`src/rtl/counter_hex.sv`:
```
// Up/down modulo counter with load/clear, terminal-count and wrap pulse, plus per-nibble
// seven-segment decode (active-low) that is built only when COUNTER_HEX_DISPLAY_EN is defined.
module counter_hex #(
    parameter int              WIDTH   = 8,
    parameter longint unsigned MODULUS = 256,
    parameter int              DIGITS  = (WIDTH + 3) / 4
) (
    input  logic                  clk,
    input  logic                  reset,
    input  logic                  clear,
    input  logic                  en,
    input  logic                  up,
    input  logic                  load,
    input  logic [WIDTH-1:0]      load_val,
    output logic [WIDTH-1:0]      count,
    output logic                  tc,
    output logic                  wrap,
    output logic [7*DIGITS-1:0]   hex
);

    localparam logic [WIDTH-1:0] MAX_VAL = WIDTH'(MODULUS - 64'd1);

    logic             run_q, run_d;
    logic [WIDTH-1:0] count_q, count_d;
    logic             wrap_q, wrap_d;
    logic             at_max, at_zero;

    assign at_max  = (count_q == MAX_VAL);
    assign at_zero = (count_q == '0);

    // run_q swallows the first edge after reset release; the count register is the
    // second stage, so the first update lands on the second edge.
    always_comb begin
        run_d   = 1'b1;
        count_d = count_q;
        wrap_d  = 1'b0;
        if (run_q) begin
            if (clear) begin
                count_d = '0;
            end else if (load) begin
                count_d = (load_val > MAX_VAL) ? MAX_VAL : load_val;
            end else if (en) begin
                if (up) begin
                    if (at_max) begin
                        count_d = '0;
                        wrap_d  = 1'b1;
                    end else begin
                        count_d = count_q + WIDTH'(1);
                    end
                end else begin
                    if (at_zero) begin
                        count_d = MAX_VAL;
                        wrap_d  = 1'b1;
                    end else begin
                        count_d = count_q - WIDTH'(1);
                    end
                end
            end
        end
    end

    always_ff @(posedge clk or negedge reset) begin
        if (!reset) begin
            run_q   <= 1'b0;
            count_q <= '0;
            wrap_q  <= 1'b0;
        end else begin
            run_q   <= run_d;
            count_q <= count_d;
            wrap_q  <= wrap_d;
        end
    end

    assign count = count_q;
    assign wrap  = wrap_q;
    assign tc    = en & ~clear & ~load & ((up & at_max) | (~up & at_zero));

`ifdef COUNTER_HEX_DISPLAY_EN
    localparam int NIB_W = 4 * DIGITS;

    logic [NIB_W-1:0] count_ext;

    // Segment order {g,f,e,d,c,b,a}, low = lit.
    function automatic logic [6:0] seg7(input logic [3:0] nib);
        logic [6:0] seg;
        case (nib)
            4'h0:    seg = 7'h40;
            4'h1:    seg = 7'h79;
            4'h2:    seg = 7'h24;
            4'h3:    seg = 7'h30;
            4'h4:    seg = 7'h19;
            4'h5:    seg = 7'h12;
            4'h6:    seg = 7'h02;
            4'h7:    seg = 7'h78;
            4'h8:    seg = 7'h00;
            4'h9:    seg = 7'h10;
            4'hA:    seg = 7'h08;
            4'hB:    seg = 7'h03;
            4'hC:    seg = 7'h46;
            4'hD:    seg = 7'h21;
            4'hE:    seg = 7'h06;
            default: seg = 7'h0E;
        endcase
        return seg;
    endfunction

    always_comb begin
        count_ext = NIB_W'(count_q);
        hex       = '1;
        for (int i = 0; i < DIGITS; i++) begin
            hex[7*i +: 7] = seg7(count_ext[4*i +: 4]);
        end
    end
`else
    assign hex = '1;
`endif

endmodule

```
`config.mk`:
```
export PLATFORM = asap7
export DESIGN_NAME = counter_hex
export DESIGN_NICKNAME = d
export VERILOG_FILES = /design/src/rtl/counter_hex.sv
export SDC_FILE = /design/constraint.sdc
export NUM_CORES = 1
export LEC_CHECK = 0
export BUFFER_PORTS_ARGS = -buffer_cell BUFx2_ASAP7_75t_R
export CAP_MARGIN = 0
export CORE_UTILIZATION = 40
export CORNER = TC
export CTS_CLUSTER_DIAMETER = 20
export CTS_CLUSTER_SIZE = 16
export DETAILED_ROUTE_END_ITERATION = 12
export PLACE_DENSITY = 0.67
export SETUP_SLACK_MARGIN = 10.0
export SLEW_MARGIN = 15
export SYNTH_ARGS = -nofsm -noshare
export SYNTH_HDL_FRONTEND = slang
export SYNTH_SLANG_ARGS = --single-unit
```
`constraint.sdc`:
```
# times in ps, capacitances in fF
create_clock -name clk -period 340 [get_ports clk]
set_input_delay 17 -clock clk [delete_from_list [all_inputs] [get_ports clk]]
set_output_delay 17 -clock clk [all_outputs]
set_load 3 [all_outputs]
```
==> results of run 1 <==
==> synthesized netlist by cell type (2+ instances only) <==
| library cell | instances | area share [%] |
|---|---|---|
| OA211x2 | 4 | 3.5 |
| OR4x1 | 5 | 3.9 |
| OAI22x1 | 2 | 2.2 |
| AOI21x1 | 2 | 1.8 |
| AO22x1 | 4 | 4.0 |
| INVx1 | 14 | 4.7 |
| AND5x1 | 2 | 1.8 |
| BUFx6f | 2 | 2.2 |
| AND2x2 | 8 | 5.3 |
| NOR2x1 | 5 | 3.3 |
| AND4x1 | 5 | 3.9 |
| XNOR2x2 | 2 | 2.4 |
| DFFASRHQNx1 | 10 | 29 |
| OA21x2 | 4 | 3.1 |
| OR3x1 | 2 | 1.3 |
| AO21x1 | 10 | 6.7 |
| OAI21x1 | 3 | 2.7 |
| BUFx2 | 16 | 8.9 |
| OR2x4 | 2 | 1.8 |
==> worst register-to-register path: stages, from the launching register on <==
cell         delay [ps]
DFFASRHQNx1          83
OR4x1                47
OR4x1                50
OA211x2              45
OA21x2               24
AO21x2               24
==> how the worst min path moves through the flow <==
stage | cells past startpoint | endpoint | slack [ps]
2_1_floorplan | 0 | count[0]$_DFFE_PN0P_ | -4
3_3_place_gp | 1 | count[0]$_DFFE_PN0P_ | 21
3_5_place_dp | 1 | count[1]$_DFFE_PN0P_ | 21
4_1_cts | 3 | count[0]$_DFFE_PN0P_ | 7
5_1_grt | 3 | count[1]$_DFFE_PN0P_ | 6
6_report | 3 | count[0]$_DFFE_PN0P_ | 7
==> through the flow <==
stage          hold WS, ps  power (mW)  setup slack [ps]  instances  utilization (%)
2_1_floorplan        -4.16      0.0854              75.2        135                -
3_3_place_gp          20.6      0.0931              70.3        180             50.8
3_5_place_dp          20.8      0.0935              65.5        180             50.8
4_1_cts               6.80       0.114              37.4        187             52.5
5_1_grt               6.39       0.119              29.1        187             52.5
6_report              6.87       0.114              38.2        187             52.5
==> cell families (layout without fill, tap and decap cells) <==
family          count (synthesis)  in the layout
compound gates                 33             33
xor+xnor                        2              2
buf+inv                        33             45
flops                          10             10
other cells                     1             25
simple gates                   32             32
==> layout make-up <==
cell class | count | area (um^2)
multi-input cells | 67 | 7.13
tie cells | 25 | 1.09
well taps | 40 | 1.17
clock buffers | 3 | 0.219
repair buffers | 28 | 2.06
flip-flops and latches | 10 | 3.79
inverters | 14 | 0.612
fillers | 197 | 14.6
==> power by group <==
part,internal [mW],leakage (nW),switching [mW],total (mW)
sequential,0.0311,1.59,0.00717,0.0382
combinational,0.0254,8.73,0.0304,0.0558
clock,0.00909,0.205,0.0109,0.0200
total,0.0655,10.5,0.0484,0.114
==> timing repair <==
item	in CTS	in global routing
endpoints found under the hold margin	12	0
resized for setup	0	0
hold buffers	4	0
==> layer usage <==
| metal | global-route usage, % | vias to the layer above |
|---|---|---|
| M1 | - | 423 |
| M2 | 12.7 | 563 |
| M3 | 11.9 | 97 |
| M4 | 2.45 | 26 |
| M5 | 2.65 | 0 |
| M6 | 0 | 0 |
| M7 | 0 | - |
==> sequential cells by signal, summed over array words and instances (netlist names) <==
| register | count |
|---|---|
| run_q | 1 |
| wrap | 1 |
| count | 8 |
==> results.tsv, run 1 <==
stage	metric	value	unit
placement	hpwl	232	um
critical_path	cpLargestDelayFamily	simple AND/OR/NAND/NOR gates	
grt	grtUsageTotal	6.07	%
floorplan	ios	38	
synth	syn_area	13.2	um^2
synth	synth_fa_ha_area_share	0	%
drt	first_pass_iters	3	
drt	wl_m4	37	um
finish	area_growth	22.2	%
cts	clk_latency	38	ps
power_and_ir_drop	cellPowerDensity	7090	mW/mm^2
floorplan	die_area	59.8	um^2
critical_path	rrSetupSlack	62	ps
synth	ys_seq_area_share	28.8	%
placement	io_buffers	23	
floorplan	die_x	7.73	um
sta	period_share	88.8	%
critical_path	path_cells	OR4x1 -> OR4x1 -> NOR2x1 -> OA211x2 -> BUFx2	
finish	drive_above_1_share	36.1	%
status	status	complete, no violations	
floorplan	die_h	7.73	um
sta	maxSlewHeadroom	79.5	%
finish	finalInstanceArea	16.1	um^2
drt	routed_wl	285	um
synth	ys_ff_latch	10	
synth	synth-simple-area-share	23.3	%
hold_path	worstHoldStart	clear	
synth	synth_ff_type	DFFASRHQNx1	
drt	vias	1109	
synth	syn_area_per_cell	0.118	um^2
cts	cts_setup_buffers	0	
critical_path	cp_slowest_cell	DFFASRHQNx1	
critical_path	start_kind	flip-flop	
sta	slew_viol_final	0	
drt	drtIter0Drc	24	
power_and_ir_drop	leakagePower	10.5	nW
drt	routedWlPerCell	1.52	um
cts	cts_buffers	3	
floorplan	rows	20	
critical_path	cp_common_cell	OR4x1	
synth	synth_compound_area_share	28.5	%
grt	globalRouteOverflowTotal	0	
grt	grt_pass1_vias	1104	
drt	ant_nets	0	
sta	skew	2.24	ps
synth	synthXorXnorAreaFrac	2.44	%
critical_path	worstSetupEndpointType	output port	
cts	numClockSinks	10	
power_and_ir_drop	max-vdd-ir-drop	2940	uV
grt	grt_pass1_wl	472	um
drt	dr.max_layer_used	M5	
sta	period_needed	302	ps
cts	clk_pin_slew	18	ps
floorplan	coreArea	30.6	um^2
placement	place_congestion	0.487	
critical_path	critPathLaunch	count[2]$_DFFE_PN0P_	
finish	final_common_cell	BUFx2	
cts	cts-root-buf	BUFx2	
critical_path	crit_end	tc	
synth	yosysWarnings	1	
critical_path	cp_max_fo	7	
sta	hold_viol_final	0	
sta	tightest_slew	65.4	ps
synth	async_flop_share	100	%
critical_path	cp.depth	5	
job	maxCapViolCount	0	
critical_path	crit_type	reg -> out	
sta	rsz0062_at_grt	false	
drt	vias_per_cell	5.93	
finish	layout_common_cells	BUFx2 (30), TIEHIx1 (25), INVx1 (14)	
synth	synth_comb_area_leader	compound AO/OA/AOI/OAI gates	
drt	m2Wirelength	94	um
grt	grt_max_degree	12	
sta	fmax	3310	MHz
sta	finalSetupTns	0	ps
hold_path	hold_path.class	in -> reg	
finish	num-nets-final	163	
critical_path	cp_num_buf_inv	1	
cts	clk_path_buf_depth	2	
critical_path	cpPeakStageDelay	83	ps
placement	post_dp_cell_area	15.6	um^2
synth	syn_inst	111	
synth	ys_types	28	
finish	antenna_cells	0	
critical_path	r2r_end	count[7]$_DFFE_PN0P_	
floorplan	start_util	43.0	%
critical_path	ff2ff_path_depth	5	
critical_path	worstPathRequired	323	ps
drt	drc	0	
drt	wl_m3	131	um
sta	setup_viol	0	
cts	htreeDepth	1	
cts	cts_tree	done	
critical_path	arrival	285	ps
critical_path	r2r-start	count[2]$_DFFE_PN0P_	
(Power assumes the default switching activity.)
==> inputs of run 2 (changes only) <==
--- a/config.mk
+++ b/config.mk
@@ -7,12 +7,12 @@
 export LEC_CHECK = 0
 export BUFFER_PORTS_ARGS = -buffer_cell BUFx2_ASAP7_75t_R
 export CAP_MARGIN = 0
-export CORE_UTILIZATION = 40
+export CORE_UTILIZATION = 50
 export CORNER = TC
 export CTS_CLUSTER_DIAMETER = 20
 export CTS_CLUSTER_SIZE = 16
 export DETAILED_ROUTE_END_ITERATION = 12
-export PLACE_DENSITY = 0.67
+export PLACE_DENSITY = 0.81
 export SETUP_SLACK_MARGIN = 10.0
 export SLEW_MARGIN = 15
 export SYNTH_ARGS = -nofsm -noshare
==> run 2 against run 1 <==
Global-route usage rose by 1.3 points. Setup slack got worse by 14 ps. Sequential power rose by 2%. Combinational power fell by 2%. Clock skew rose by 0.19 ps. Clock power rose by 3%. Sequential share of layout area rose by 0.17 points. Power rose by 0.36%. Maximum frequency fell by 4.5%. Largest cell class unchanged.
==> results.tsv, run 2 (same netlist as run 1, synthesis figures left out) <==
stage	metric	value	unit	change
cts	cts_tree	done		
finish	num-nets-final	163		unchanged
placement	io_buffers	23		unchanged
drt	drc	0		unchanged
finish	layout_common_cells	BUFx2 (30), TIEHIx1 (25), INVx1 (14)		
power_and_ir_drop	max-vdd-ir-drop	2470	uV	-16%
critical_path	worstPathRequired	323	ps	about the same
drt	ant_nets	0		unchanged
cts	clk_latency	39	ps	about the same
critical_path	cp_max_fo	6		-1
power_and_ir_drop	leakagePower	10.5	nW	unchanged
grt	grtUsageTotal	7.34	%	+1.3 points
finish	area_growth	21.3	%	
job	maxCapViolCount	0		unchanged
status	status	complete, no violations		
sta	period_share	92.9	%	+4.2 points
sta	tightest_slew	66.2	ps	+0.714 ps
drt	drtIter0Drc	30		+25%
floorplan	start_util	53.3	%	+10 points
cts	clk_pin_slew	19	ps	about the same
sta	hold_viol_final	0		unchanged
drt	vias_per_cell	6.08		+2.5%
finish	largest_reg_flops	8		unchanged
drt	routed_wl	282	um	-1.1%
finish	final_common_cell	BUFx2		
critical_path	arrival	299	ps	+14 ps
grt	globalRouteOverflowTotal	0		unchanged
cts	cts-root-buf	BUFx2		
sta	fmax	3170	MHz	-4.5%
sta	skew	2.42	ps	+0.185 ps
sta	rsz0062_at_grt	false		
placement	place_congestion	0.516		+6.0%
floorplan	rows	18		-10%
grt	grt_pass1_wl	479	um	+1.5%
placement	hpwl	229	um	-1.1%
drt	routedWlPerCell	1.54	um	+1.1%
power_and_ir_drop	cellPowerDensity	7170	mW/mm^2	+1.1%
sta	period_needed	316	ps	+14.2 ps
sta	slew_viol_final	0		unchanged
critical_path	critPathLaunch	count[0]$_DFFE_PN0P_		
finish	drive_above_1_share	36.1	%	unchanged
critical_path	crit_type	reg -> out		
cts	cts_buffers	3		unchanged
sta	setup_viol	0		unchanged
grt	grt_max_degree	12		unchanged
cts	clk_path_buf_depth	2		unchanged
sta	fin_ws	24.0	ps	-14.2 ps
critical_path	r2r-start	count[1]$_DFFE_PN0P_		
placement	place_inst	176		-2.2%
drt	vias	1112		+0.27%
cts	cts_setup_buffers	0		unchanged
critical_path	worstSetupEndpointType	output port		
critical_path	start_kind	flip-flop		
floorplan	die_area	50.8	um^2	-15%
drt	first_pass_iters	3		unchanged
grt	grt_pass1_vias	1078		-2.4%
sta	finalSetupTns	0	ps	unchanged
floorplan	ios	38		unchanged
cts	numClockSinks	10		unchanged
floorplan	die_h	7.13	um	-7.8%
floorplan	coreArea	24.7	um^2	-19%
cts	htreeDepth	1		unchanged
hold_path	hold_path.class	in -> async		
finish	instances_no_fill	183		-2.1%
sta	maxSlewHeadroom	79.3	%	-0.22 points
finish	antenna_cells	0		unchanged
floorplan	die_x	7.13	um	-7.8%
placement	place_ws	66.9	ps	+1.40 ps
run 2: cell counts in the layout (fill, tap and decap cells not counted):
Identical to the previous run, type by type.
run 2: final cells by class:
cell class	instances	area (um^2)
tie	25	1.09
inverter	14	0.612
sequential	10	3.79
multi-input combinational	67	7.13
timing repair buffer	28	2.06
tap	36	1.05
fill	160	8.72
clock buffer	3	0.219
run 2: worst max-delay path: stages (launching register included):
cell and delay [ps]:
DFFASRHQNx1 78, BUFx3 32, AND5x1 50, AND5x1 46
OA211x2 29, BUFx2 24
run 2: timing repair:
action | CTS | global route
endpoints found under the setup margin | 0 | 0
hold buffers | 4 | 0
gates resized for setup | 0 | 0
endpoints found under the hold margin | 12 | 0
run 2: report_power, final:
| group | switching, mW | internal (mW) |
|---|---|---|
| Sequential | 0.00798 | 0.0310 |
| Clock | 0.0115 | 0.00909 |
| Combinational | 0.0294 | 0.0254 |
| Total | 0.0489 | 0.0655 |
run 2: path summary, 6_finish.rpt:
check                                       end  slack (ps)  cells after the start
setup / recovery                             tc          24                      5
hold / removal             count[5]$_DFFE_PN0P_           5                      3
setup reg to reg           count[7]$_DFFE_PN0P_          61                      5
hold reg to reg            count[0]$_DFFE_PN0P_          73                      1
max in group asynchronous  count[0]$_DFFE_PN0P_         319                      3
min in group clk           count[0]$_DFFE_PN0P_           6                      3
run 2: metrics by stage:
stage | utilization (%) | area [um^2] | power, mW | hold WS [ps]
after floorplan | - | 14.2 | 0.0854 | -4.16
after global placement | 62.6 | 15.4 | 0.0926 | 20.9
after detailed placement | 62.6 | 15.4 | 0.0934 | 20.7
after CTS | 64.7 | 16.0 | 0.114 | 5.63
after global routing | 64.7 | 16.0 | 0.119 | 4.80
final | 64.7 | 16.0 | 0.114 | 4.57
run 2: layer usage:
metal	routed length, um	vias up	track usage (%)
M1	-	423	-
M2	98	582	15.0
M3	131	85	14.2
M4	33	22	2.89
M5	20	0	3.97
M6	0	0	0
M7	0	-	0
